===== config.mk =====
export PLATFORM = asap7
export DESIGN_NAME = i2s_rx
export DESIGN_NICKNAME = d
export VERILOG_FILES = /design/src/rtl/i2s_rx.sv
export SDC_FILE = /design/constraint.sdc
export NUM_CORES = 1
export LEC_CHECK = 0
export ABC_AREA = 0
export BUFFER_PORTS_ARGS = -buffer_cell BUFx2_ASAP7_75t_R
export CORE_MARGIN = 2.5
export CORE_UTILIZATION = 53
export CORNER = TC
export CTS_CLUSTER_DIAMETER = 10
export CTS_CLUSTER_SIZE = 12
export DETAILED_ROUTE_END_ITERATION = 10
export MAX_ROUTING_LAYER = M5
export PLACE_DENSITY = 0.74
export SLEW_MARGIN = 15
export SYNTH_ARGS = -nofsm -noshare
export SYNTH_HDL_FRONTEND = slang
export SYNTH_SLANG_ARGS = --single-unit
export TNS_END_PERCENT = 30

===== constraint.sdc =====
# times in ps, capacitances in fF
create_clock -name clk_74a -period 240 [get_ports clk_74a]
set_clock_uncertainty 10 [all_clocks]
set_input_delay 48 -clock clk_74a [delete_from_list [all_inputs] [get_ports clk_74a]]
set_output_delay 48 -clock clk_74a [all_outputs]
set_load 1 [all_outputs]

===== src/rtl/i2s_rx.sv =====
// I2S receiver: recovers 16-bit left/right words from an asynchronous bit stream
// and presents each complete pair as a registered sample with lock tracking.
module i2s_rx #(
  parameter int CHANNEL_WIDTH  = 16,
  parameter int TIMEOUT_CYCLES = 256
) (
  input  logic                     clk_74a,
  input  logic                     reset,
  input  logic                     i2s_sclk,
  input  logic                     i2s_lrck,
  input  logic                     i2s_dat,
  output logic [CHANNEL_WIDTH-1:0] audio_l,
  output logic [CHANNEL_WIDTH-1:0] audio_r,
  output logic                     sample_valid,
  output logic                     locked,
  output logic                     frame_error
);

  localparam int                IDLE_W   = $clog2(TIMEOUT_CYCLES + 1);
  localparam logic [IDLE_W-1:0] IDLE_MAX = IDLE_W'(TIMEOUT_CYCLES);
  localparam logic [4:0]        FULL_CNT = 5'd16;
  localparam logic [4:0]        LAST_CNT = 5'd15;

  typedef enum logic [1:0] {HUNT, RX_LEFT, RX_RIGHT} state_t;

  state_t                   state;
  logic [2:0]               sync_q1;
  logic [2:0]               sync_q2;
  logic                     sclk_prev;
  logic                     lrck_prev;
  logic [4:0]               bit_cnt;
  logic [15:0]              shreg;
  logic [CHANNEL_WIDTH-1:0] held_l;
  logic [IDLE_W-1:0]        idle_cnt;

  logic        sclk_s;
  logic        lrck_s;
  logic        dat_s;
  logic        sclk_rise;
  logic        delay_bit;
  logic [15:0] word;
  logic        unused_bits;

  // Same two-flop synchronizer for all three pins, kept as one bundle.
  // NOTE: sequential state uses non-blocking assignments so every flop samples pre-edge values.
  always_ff @(posedge clk_74a) begin
    if (reset) begin
      sync_q1 <= '0;
      sync_q2 <= '0;
    end else begin
      sync_q1 <= {i2s_sclk, i2s_lrck, i2s_dat};
      sync_q2 <= sync_q1;
    end
  end

  assign sclk_s      = sync_q2[2];
  assign lrck_s      = sync_q2[1];
  assign dat_s       = sync_q2[0];
  assign sclk_rise   = sclk_s & ~sclk_prev;
  assign delay_bit   = sclk_rise & (lrck_s != lrck_prev);
  assign word        = {shreg[14:0], dat_s};
  assign unused_bits = ^{shreg[15], word};

  always_ff @(posedge clk_74a) begin
    if (reset) begin
      state        <= HUNT;
      sclk_prev    <= 1'b0;
      lrck_prev    <= 1'b0;
      bit_cnt      <= '0;
      shreg        <= '0;
      held_l       <= '0;
      idle_cnt     <= '0;
      audio_l      <= '0;
      audio_r      <= '0;
      sample_valid <= 1'b0;
      locked       <= 1'b0;
      frame_error  <= 1'b0;
    end else begin
      sclk_prev    <= sclk_s;
      sample_valid <= 1'b0;
      frame_error  <= 1'b0;

      if (sclk_rise) begin
        idle_cnt  <= '0;
        lrck_prev <= lrck_s;
        if (delay_bit) begin
          bit_cnt <= '0;
          shreg   <= '0;
          case (state)
            RX_LEFT, RX_RIGHT: begin
              if (bit_cnt == FULL_CNT) begin
                state <= lrck_s ? RX_RIGHT : RX_LEFT;
              end else begin
                // Short word: drop everything; a new left word may start right here.
                frame_error <= 1'b1;
                locked      <= 1'b0;
                held_l      <= '0;
                state       <= lrck_s ? HUNT : RX_LEFT;
              end
            end
            default: begin
              if (!lrck_s) state <= RX_LEFT;
            end
          endcase
        end else if (bit_cnt != FULL_CNT) begin
          shreg   <= word;
          bit_cnt <= bit_cnt + 5'd1;
          if (bit_cnt == LAST_CNT) begin
            case (state)
              RX_LEFT:  held_l <= word[15 -: CHANNEL_WIDTH];
              RX_RIGHT: begin
                audio_l      <= held_l;
                audio_r      <= word[15 -: CHANNEL_WIDTH];
                sample_valid <= 1'b1;
                locked       <= 1'b1;
              end
              default: ;
            endcase
          end
        end
      end else begin
        if (idle_cnt != IDLE_MAX) idle_cnt <= idle_cnt + 1'b1;
        // Lock drops on the cycle the idle count reaches the limit.
        if (idle_cnt == IDLE_MAX - 1'b1) begin
          locked <= 1'b0;
          state  <= HUNT;
        end
      end
    end
  end

endmodule


==> run_results.csv, run 1 <==
group,metric,value,unit
detailed_routing,routed_wl,869,um
detailed_routing,via_per_inst,6.42,
synthesis,syn_inst,373,
synthesis,synth-seq-area-share,0.502,
sta,hold_viol,0,
clocking,cts-htree-levels,3,
die,die_area,223,sq um
detailed_routing,avgRoutedWirePerCell,1.63,um
sta,grt_setup_unrepaired,"true",
setup_path,endpoint_kind,"flop",
grt,grt_pass1_wl,1.43,mm
clocking,cts_tree,"built",
placed_design,gp_congestion,0.578,
power,internal_power,0.000622,W
clocking,cts_buffers,9,
die,die_w,14.9,um
final_layout,syn2layout_area_growth,22.5,%
power,p_total,0.000804,W
worst_hold_path,hp-class,"primary input to flop",
placed_design,io_buffers,39,
power,vdd_drop_max,5120,uV
synthesis,yosys_warnings,1,
sta,finalWorstSetupSlack,-16.7,ps
sta,min_period,257,ps
grt,grt.total_usage,0.0615,
clocking,clock-root-buffer,"BUFx2",
setup_path,crit_fanout,8,
power,comb_power_share,0.056,
power,p_leak,68.2,nW
detailed_routing,remaining_drc_errors,0,
die,rows,36,
detailed_routing,ant_nets,0,
setup_path,critPathArrivalTime,316,ps
die,io_pins,40,
placed_design,dp_hpwl,655,um
sta,layout_worst_path_cycle_share,1.07,
grt,grt_max_degree,43,
clocking,clk_pin_slew,44,ps
detailed_routing,route.vias.total,3428,
sta,maxSlewHeadroom,0.728,
setup_path,critPathLaunchType,"flop",
placed_design,dp_slack,-24.0,ps
die,coreArea,96.1,sq um
setup_path,path_class,"flop to flop",
sta,clock.fmax,3900,MHz
synthesis,synth_area_per_cell,0.140,sq um
die,chipHeight,14.9,um
grt,grt_pass1_vias,3221,
clocking,clock_sinks,90,
sta,worst_pin_slew,87.1,ps
detailed_routing,drt-initial-drc-count,86,
final_layout,nFillCells,479,
final_layout,diodes,0,
run_status,status,"complete, but fails checks",
synthesis,ys_top_cells_by_area,"DFFHQNx1, OA211x2, NAND2x1, INVx1, OAI22x1",
power,clkPwrFrac,0.381,
clocking,clock_latency,68,ps
synthesis,synth_top_area_frac,0.502,
final_layout,fin_nets,462,
power,p_sw_frac,0.227,
setup_path,cp.required,299,ps
sta,slew_violations,0,
grt,globalRoute.totalOverflow,0,
die,start_util,0.544,
power,power_switching,0.000182,W
synthesis,synth_cell_types,27,
sta,final-setup-viol-count,48,
synthesis,synth_largest_area_cell,"DFFHQNx1",
synthesis,syn-num-nets,378,
run_status,violations,"setup timing",
power,seq_power_share,0.564,
power,power.density,12600,nW/um^2
flow_run,maxCapViolCount,0,
synthesis,synthesis.area,52.3,sq um
detailed_routing,first_pass_iters,4,
final_layout,drive_gt1_frac,0.422,
synthesis,yosys_register_bits,90,
clocking,cts_max_path_buffers,2,
[synth_stat cells (all sizes together)]
library cell / number
DFFHQN: 90
INV: 58
OA211: 47
NAND2: 36
BUF: 22
OR3: 22
OAI22: 16
AND2: 15
AND3: 14
AO21: 12
NOR2: 8
AND4: 5
OAI21: 4
OR4: 4
XOR2: 4
OR2: 3
XNOR2: 3
AND5: 2
AO32: 2
OA21: 2
OR5: 2
AOI211: 1
AOI221: 1
[layout by cell type, fill, tap and decap left out]
| master | netlist | layout |
|---|---|---|
| AND2x2 | 14 | 11 |
| AND2x4 | 1 | 5 |
| AND3x1 | 14 | 14 |
| AND4x1 | 5 | 5 |
| AND5x1 | 2 | 1 |
| AND5x2 | 0 | 1 |
| AO21x1 | 12 | 11 |
| AO21x2 | 0 | 1 |
| AO32x1 | 2 | 2 |
| AOI211x1 | 1 | 1 |
| AOI221x1 | 1 | 1 |
| BUFx10 | 0 | 1 |
| BUFx12f | 1 | 2 |
| BUFx2 | 15 | 56 |
| BUFx24 | 0 | 2 |
| BUFx3 | 0 | 35 |
| BUFx4f | 1 | 1 |
| BUFx6f | 5 | 11 |
| CKINVDCx5p33 | 0 | 1 |
| DFFHQNx1 | 90 | 90 |
| INVx1 | 58 | 57 |
| INVx2 | 0 | 1 |
| INVx6 | 0 | 1 |
| NAND2x1 | 36 | 29 |
| NAND2x2 | 0 | 7 |
| NOR2x1 | 8 | 8 |
| OA211x2 | 47 | 47 |
| OA21x2 | 2 | 2 |
| OAI21x1 | 4 | 4 |
| OAI22x1 | 16 | 16 |
| OR2x2 | 3 | 3 |
| OR3x1 | 22 | 22 |
| OR4x1 | 4 | 4 |
| OR5x1 | 2 | 2 |
| XNOR2x2 | 3 | 3 |
| XOR2x2 | 4 | 4 |
[worst paths after layout]
check,slack (ps),cells after the start,from,to
worst max-delay path,-17,6,state[1],audio_r[0]
worst min-delay path,7,3,reset,sync_q2[1]
worst max register to register,-17,6,state[1],audio_r[0]
worst min register to register,34,1,sync_q1[1],sync_q2[1]
[power groups by stage]
stage	combinational (W)	sequential, W	clock (W)
after floorplan	0.0000314	0.000475	0
after global placement	0.0000407	0.000474	0
after detailed placement	0.0000412	0.000474	0
after CTS	0.0000441	0.000453	0.000309
after global routing	0.0000471	0.000454	0.000320
final	0.0000447	0.000453	0.000306
[cell families (layout without fill, tap and decap cells)]
family / after synthesis / in the layout / share of synthesized area
and+or+nand+nor: 111 / 112 / 0.192
DFF: 90 / 90 / 0.502
AOI/OAI and AO/OA: 85 / 85 / 0.194
buffers and inverters: 80 / 168 / 0.0907
xor gates and xnor gates: 7 / 7 / 0.0215
[cell type report]
class / count / area (sq um) / share of cell area
sequential: 90 / 26.2 / 0.410
clock buffer: 14 / 1.88 / 0.0294
clock inverter: 2 / 0.437 / 0.00683
tap: 72 / 2.10 / 0.0328
inverter: 58 / 2.55 / 0.0399
timing repair buffer: 94 / 8.59 / 0.134
multi-input combinational: 204 / 22.2 / 0.347
[timing repair]
item                       in CTS  in global routing
cloned                          2                  0
setup endpoints to repair      70                 69
gates resized for setup        16                  6
setup buffers                   2                  2
pin swaps                      17                  7
hold buffers                    6                  0
hold endpoints to repair        3                  0
[registers in the layout (all words and copies together) (netlist names), 2 cells and up]
signal and count:
sync_q2 3, state 2, bit_cnt 5, shreg 15, audio_l 16, sync_q1 3
audio_r 16, held_l 16, idle_cnt 9
[worst max-delay path, cell delays in order, from the launching register on]
cell and delay (ps):
DFFHQNx1 74, INVx2 20, AND5x2 50, AND2x4 32
BUFx6f 25, NAND2x1 9, OA211x2 37
[per-layer routing]
| metal | track usage | routed length [um] |
|---|---|---|
| M2 | 0.100 | 365 |
| M5 | 0.0140 | 19 |
| M3 | 0.0981 | 434 |
| M7 | - | 0 |
| M4 | 0.0164 | 49 |
| M6 | - | 0 |
[through the flow]
| stage | std cells | util | area, sq um | TNS [ps] | hold WS, ps |
|---|---|---|---|---|---|
| floorplan | 373 | - | 53.0 | -998 | 38.9 |
| global placement | 506 | 0.621 | 59.7 | -874 | 39.2 |
| detailed placement | 506 | 0.621 | 59.7 | -1068 | 39.5 |
| CTS | 532 | 0.661 | 63.5 | -545 | 4.60 |
| global route | 534 | 0.666 | 64.0 | -863 | 3.83 |
| finish | 534 | 0.666 | 64.0 | -563 | 6.58 |
No activity file was read; power rests on OpenSTA's default activity.
==> inputs of run 2 (changes only) <==
- SETUP_SLACK_MARGIN: not set -> 40.0
==> run 2 against run 1 <==
The run still ends with setup timing unresolved. Utilization rose by 1.1 points. Cell count up 0.75%. Register-to-register slack is essentially flat. Cell area rose by 1.7%. Non-clock buffer count is 5 higher. Routed wire length increased by 4.4%. Clock power down 4%. Sequential cell count is the same. Hold slack improved by 8.2 ps. Critical path type unchanged. Critical endpoint is now audio_l[0]. Largest power group unchanged.
==> run_results.csv, run 2 (synthesized netlist as in run 1, its figures left out) <==
group,metric,value,unit
run_status,violations,"setup timing",
final_layout,drive_gt1_frac,0.438,
die,start_util,0.544,
sta,final-setup-viol-count,48,
worst_hold_path,min-delay-start,"i2s_sclk",
sta,slew_violations,0,
clocking,clk_pin_slew,44,ps
setup_path,cpMaxStageDelayCell,"DFFHQNx1",
detailed_routing,routedLengthm2,379,um
setup_path,crit_fanout,8,
sta,hold_viol,0,
final_layout,final_cells,538,
detailed_routing,ant_nets,0,
detailed_routing,routed_wl,907,um
placed_design,dp_cells,505,
grt,grt_max_degree,43,
worst_hold_path,worstHoldEndpoint,"sync_q1[2]",
power,p_leak,72.3,nW
clocking,clock-root-buffer,"BUFx2",
final_layout,layout_commonest_cell,"DFFHQNx1",
sta,worst_pin_slew,93.1,ps
detailed_routing,remaining_drc_errors,0,
clocking,cts-htree-levels,3,
die,rows,36,
final_layout,layout_common_cells,"DFFHQNx1, BUFx3, INVx1, OA211x2, NAND2x1",
setup_path,path_class,"flop to flop",
sta,min_period,258,ps
setup_path,crit_buf_inv,1,
detailed_routing,via_per_inst,6.28,
final_layout,post-route-util,0.677,
die,die_w,14.9,um
power,power.density,12200,nW/um^2
setup_path,cp_slowest_stage_delay,64,ps
setup_path,critPathArrivalTime,315,ps
clocking,clock_sinks,90,
final_layout,diodes,0,
flow_run,maxCapViolCount,0,
setup_path,critPathTopFamily,"simple AND/OR/NAND/NOR gates",
sta,layout_worst_path_cycle_share,1.07,
final_layout,syn2layout_area_growth,24.5,%
setup_path,reg2reg_from,"sync_q2[1]",
final_layout,register_area,26.2,sq um
clocking,cts_tree,"built",
die,coreArea,96.1,sq um
worst_hold_path,hold_depth,4,
placed_design,dp_hpwl,649,um
sta,grt_setup_unrepaired,"true",
grt,grt.total_usage,0.0639,
setup_path,critPathLaunchType,"flop",
clocking,cts_buffers,9,
sta,clock.fmax,3880,MHz
final_layout,fin_nets,466,
final_layout,nFillCells,481,
setup_path,r2r_slack,-18,ps
setup_path,path_cells,"XNOR2x2, AND5x2, AND2x6, BUFx12f, NAND2x2, OA211x2",
sta,maxSlewHeadroom,0.709,
detailed_routing,m3_wirelength,457,um
die,die_area,223,sq um
worst_hold_path,hp-class,"primary input to flop",
placed_design,gp_congestion,0.581,
detailed_routing,avgRoutedWirePerCell,1.69,um
power,vdd_drop_max,5000,uV
detailed_routing,route.m4.wl,51,um
placed_design,dp_slack,-25.7,ps
setup_path,worst_r2r_endpoint,"audio_l[0]",
sta,tns,-635,ps
final_layout,multiInputGateArea,22.4,sq um
detailed_routing,drt-initial-drc-count,119,
setup_path,endpoint_kind,"flop",
die,io_pins,40,
placed_design,io_buffers,39,
grt,grt_pass1_wl,1.47,mm
grt,grt_pass1_vias,3188,
detailed_routing,first_pass_iters,3,
final_layout,top_regs,"audio_l (16), audio_r (16), held_l (16)",
setup_path,cp.required,297,ps
sta,finalWorstSetupSlack,-17.9,ps
run_status,status,"complete, but fails checks",
sta,whs,14.8,ps
setup_path,worstRegToRegCells,6,
grt,globalRoute.totalOverflow,0,
clocking,cts_max_path_buffers,2,
detailed_routing,route.vias.total,3376,
die,chipHeight,14.9,um
clocking,clock_latency,68,ps
run 2: cell types whose count changed in the layout (fill, tap and decap cells not counted), moves of 2 or more:
cell	delta
AND2x4	-2
BUFx3	+35
NAND2x1	-5
NAND2x2	+5
BUFx4f	+4
BUFx2	-35
run 2: final cells by class:
cell class	instances	share of cell area
multi-input combinational	203	0.344
sequential	90	0.403
tap	72	0.0323
timing repair buffer	99	0.150
inverter	58	0.0392
clock inverter	3	0.00448
clock buffer	13	0.0264
run 2: layer usage:
metal	vias up	track usage	share of wire
M5	0	0.0147	0.021
M1	1439	-	-
M2	1806	0.105	0.42
M6	0	-	0
M3	101	0.101	0.50
M4	30	0.0169	0.056
M7	-	-	0
run 2: stage by stage:
| stage | cell area (sq um) | total power (W) |
|---|---|---|
| after global routing | 65.1 | 0.000813 |
| after detailed placement | 60.0 | 0.000516 |
| final | 65.1 | 0.000795 |
| after CTS | 64.3 | 0.000796 |
| after floorplan | 53.2 | 0.000507 |
| after global placement | 60.0 | 0.000515 |
run 2: report_power, final:
group	total [W]	leakage [nW]	internal, W	switching [W]
Sequential	0.000453	19.8	0.000448	0.00000581
Clock	0.000295	2.61	0.000139	0.000156
Combinational	0.0000465	49.9	0.0000236	0.0000229
run 2: timing repair:
action	CTS	global route
endpoints found under the hold margin	3	1
resized for setup	51	9
pin swaps	25	12
setup buffers	4	1
cloned	3	2
hold buffers	6	1
setup endpoints to repair	117	117
run 2: worst max path at each step:
stage / from / to / slack (ps) / depth (start not counted)
4_1_cts: sync_q2[1] / audio_l[0] / -19 / 6
2_1_floorplan: bit_cnt[0] / held_l[10] / -31 / 6
3_3_place_gp: sync_q2[1] / audio_r[4] / -22 / 6
6_report: sync_q2[1] / audio_l[0] / -18 / 6
3_5_place_dp: sync_q2[1] / audio_r[4] / -26 / 6
5_1_grt: lrck_prev / audio_l[0] / -23 / 6
run 2: worst reg2reg max path: stages, from the launching register on:
cell	delay, ps
DFFHQNx1	64
XNOR2x2	39
AND5x2	37
AND2x6	35
BUFx12f	26
NAND2x2	10
OA211x2	36
==> inputs of run 3 (changes only) <==
- GPL_TIMING_DRIVEN: not set -> 0
- SKIP_CTS_REPAIR_TIMING: not set -> 1
==> run 3 against run 2 <==
The flow still finishes with violations (setup timing). Cell area rose by 3.1%. Clock-buffer cell count unchanged. Hold slack worse by 7.7 ps. Sequential power about the same. Worst setup slack lost 20 ps. Non-clock buffer count up 9. Register-to-register slack worse by 20 ps. Utilization grew 2.1 points. Global-route usage down 0.10 points. Clock power up 19%. Critical path type unchanged. Critical endpoint is now held_l[7]. Largest cell class unchanged.
==> run_results.csv, run 3 (synthesized netlist as in run 1, its figures left out) <==
group,metric,value,unit
final_layout,layout_common_cells,"DFFHQNx1, BUFx3, INVx1, OA211x2, NAND2x1",
final_layout,syn2layout_area_growth,28.4,%
die,io_pins,40,
detailed_routing,route.m4.wl,75,um
detailed_routing,routed_wl,1.01,mm
die,rows,36,
power,vdd_drop_max,5910,uV
final_layout,layout_commonest_cell,"DFFHQNx1",
sta,hold_viol,0,
sta,clock.fmax,3600,MHz
setup_path,cp_slowest_stage_delay,76,ps
die,die_area,223,sq um
setup_path,worstRegToRegCells,6,
final_layout,drive_gt1_frac,0.450,
worst_hold_path,worstHoldEndpoint,"sclk_prev",
sta,whs,7.11,ps
placed_design,dp_hpwl,673,um
final_layout,diodes,0,
grt,grt_pass1_vias,3051,
die,coreArea,96.1,sq um
final_layout,top_regs,"audio_l (16), audio_r (16), held_l (16)",
grt,grt_pass1_wl,1.42,mm
setup_path,cpMaxStageDelayCell,"DFFHQNx2",
flow_run,maxCapViolCount,0,
die,chipHeight,14.9,um
sta,worst_pin_slew,61.1,ps
detailed_routing,m3_wirelength,505,um
sta,grt_setup_unrepaired,"true",
sta,slew_violations,0,
worst_hold_path,hp-class,"primary input to flop",
detailed_routing,drt-initial-drc-count,100,
setup_path,crit_fanout,7,
run_status,violations,"setup timing",
placed_design,gp_congestion,0.603,
grt,globalRoute.totalOverflow,0,
grt,grt_max_degree,17,
clocking,cts_buffers,9,
placed_design,io_buffers,39,
sta,final-setup-viol-count,70,
detailed_routing,via_per_inst,6.48,
setup_path,crit_buf_inv,2,
sta,finalWorstSetupSlack,-38.0,ps
setup_path,worst_r2r_endpoint,"held_l[7]",
worst_hold_path,hold_depth,3,
setup_path,path_class,"flop to flop",
clocking,clock-root-buffer,"BUFx2",
final_layout,fin_nets,476,
clocking,cts-htree-levels,3,
setup_path,reg2reg_from,"bit_cnt[0]",
sta,layout_worst_path_cycle_share,1.16,
run_status,status,"complete, but fails checks",
setup_path,critPathLaunchType,"flop",
setup_path,path_cells,"OR4x1, OR3x1, OR3x1, BUFx6f, BUFx6f, OAI22x1",
sta,maxSlewHeadroom,0.809,
setup_path,critPathArrivalTime,321,ps
setup_path,endpoint_kind,"flop",
clocking,clock_latency,71,ps
sta,tns,-1678,ps
clocking,cts_tree,"built",
die,die_w,14.9,um
setup_path,r2r_slack,-38,ps
detailed_routing,avgRoutedWirePerCell,1.84,um
setup_path,critPathTopFamily,"simple AND/OR/NAND/NOR gates",
clocking,cts_max_path_buffers,2,
placed_design,dp_slack,-44.8,ps
detailed_routing,remaining_drc_errors,0,
final_layout,nFillCells,491,
detailed_routing,ant_nets,0,
clocking,clk_pin_slew,49,ps
setup_path,cp.required,283,ps
clocking,clock_sinks,90,
detailed_routing,first_pass_iters,4,
final_layout,post-route-util,0.699,
detailed_routing,route.vias.total,3552,
detailed_routing,routedLengthm2,400,um
power,p_leak,75.6,nW
die,start_util,0.544,
power,power.density,12800,nW/um^2
sta,min_period,278,ps
worst_hold_path,min-delay-start,"reset",
grt,grt.total_usage,0.0628,
run 3: cell count changes in the layout (fill, tap and decap cells not counted), sizes merged:
cell     before  now
BUF         112  121
INV          61   60
CKINVDC       0    1
AND2         15   16
run 3: layer usage:
| metal | vias to the layer above | track usage | part of all wire |
|---|---|---|---|
| M1 | 1460 | - | - |
| M2 | 1873 | 0.106 | 0.40 |
| M3 | 177 | 0.0934 | 0.50 |
| M4 | 42 | 0.0193 | 0.074 |
| M5 | 0 | 0.0161 | 0.029 |
| M6 | 0 | - | 0 |
| M7 | - | - | 0 |
run 3: through the flow:
stage | total power, W | std cells | instance area (sq um)
after global placement | 0.000512 | 484 | 58.2
after floorplan | 0.000507 | 373 | 53.2
after CTS | 0.000845 | 500 | 60.9
final | 0.000860 | 548 | 67.1
after detailed placement | 0.000513 | 484 | 58.2
after global routing | 0.000876 | 548 | 67.1
run 3: layout make-up:
type | instances | area, sq um | share of cell area
flip-flops and latches | 90 | 26.3 | 0.392
multi-input cells | 204 | 22.4 | 0.333
repair buffers | 86 | 7.84 | 0.117
plain buffers | 22 | 3.25 | 0.0484
inverters | 58 | 2.57 | 0.0382
clock buffers | 13 | 2.17 | 0.0324
well taps | 72 | 2.10 | 0.0313
clock inverters | 3 | 0.525 | 0.00782
run 3: how the worst max path moves through the flow:
stage,from,endpoint,slack [ps],cells after the start
final,bit_cnt[0],held_l[7],-38,6
after detailed placement,bit_cnt[0],held_l[10],-45,6
after global routing,bit_cnt[2],held_l[7],-42,6
after floorplan,bit_cnt[0],held_l[10],-31,6
after CTS,bit_cnt[0],held_l[15],-56,6
after global placement,bit_cnt[0],held_l[10],-44,6
run 3: worst register-to-register path: stages (launching register included):
cell	delay (ps)
DFFHQNx2	76
OR4x1	42
OR3x1	36
OR3x1	34
BUFx6f	23
BUFx6f	25
OAI22x1	14
run 3: power breakdown:
part,internal [W],switching [W],total (W)
Clock,0.000188,0.000165,0.000352
Combinational,0.0000286,0.0000250,0.0000537
Sequential,0.000448,0.00000674,0.000454
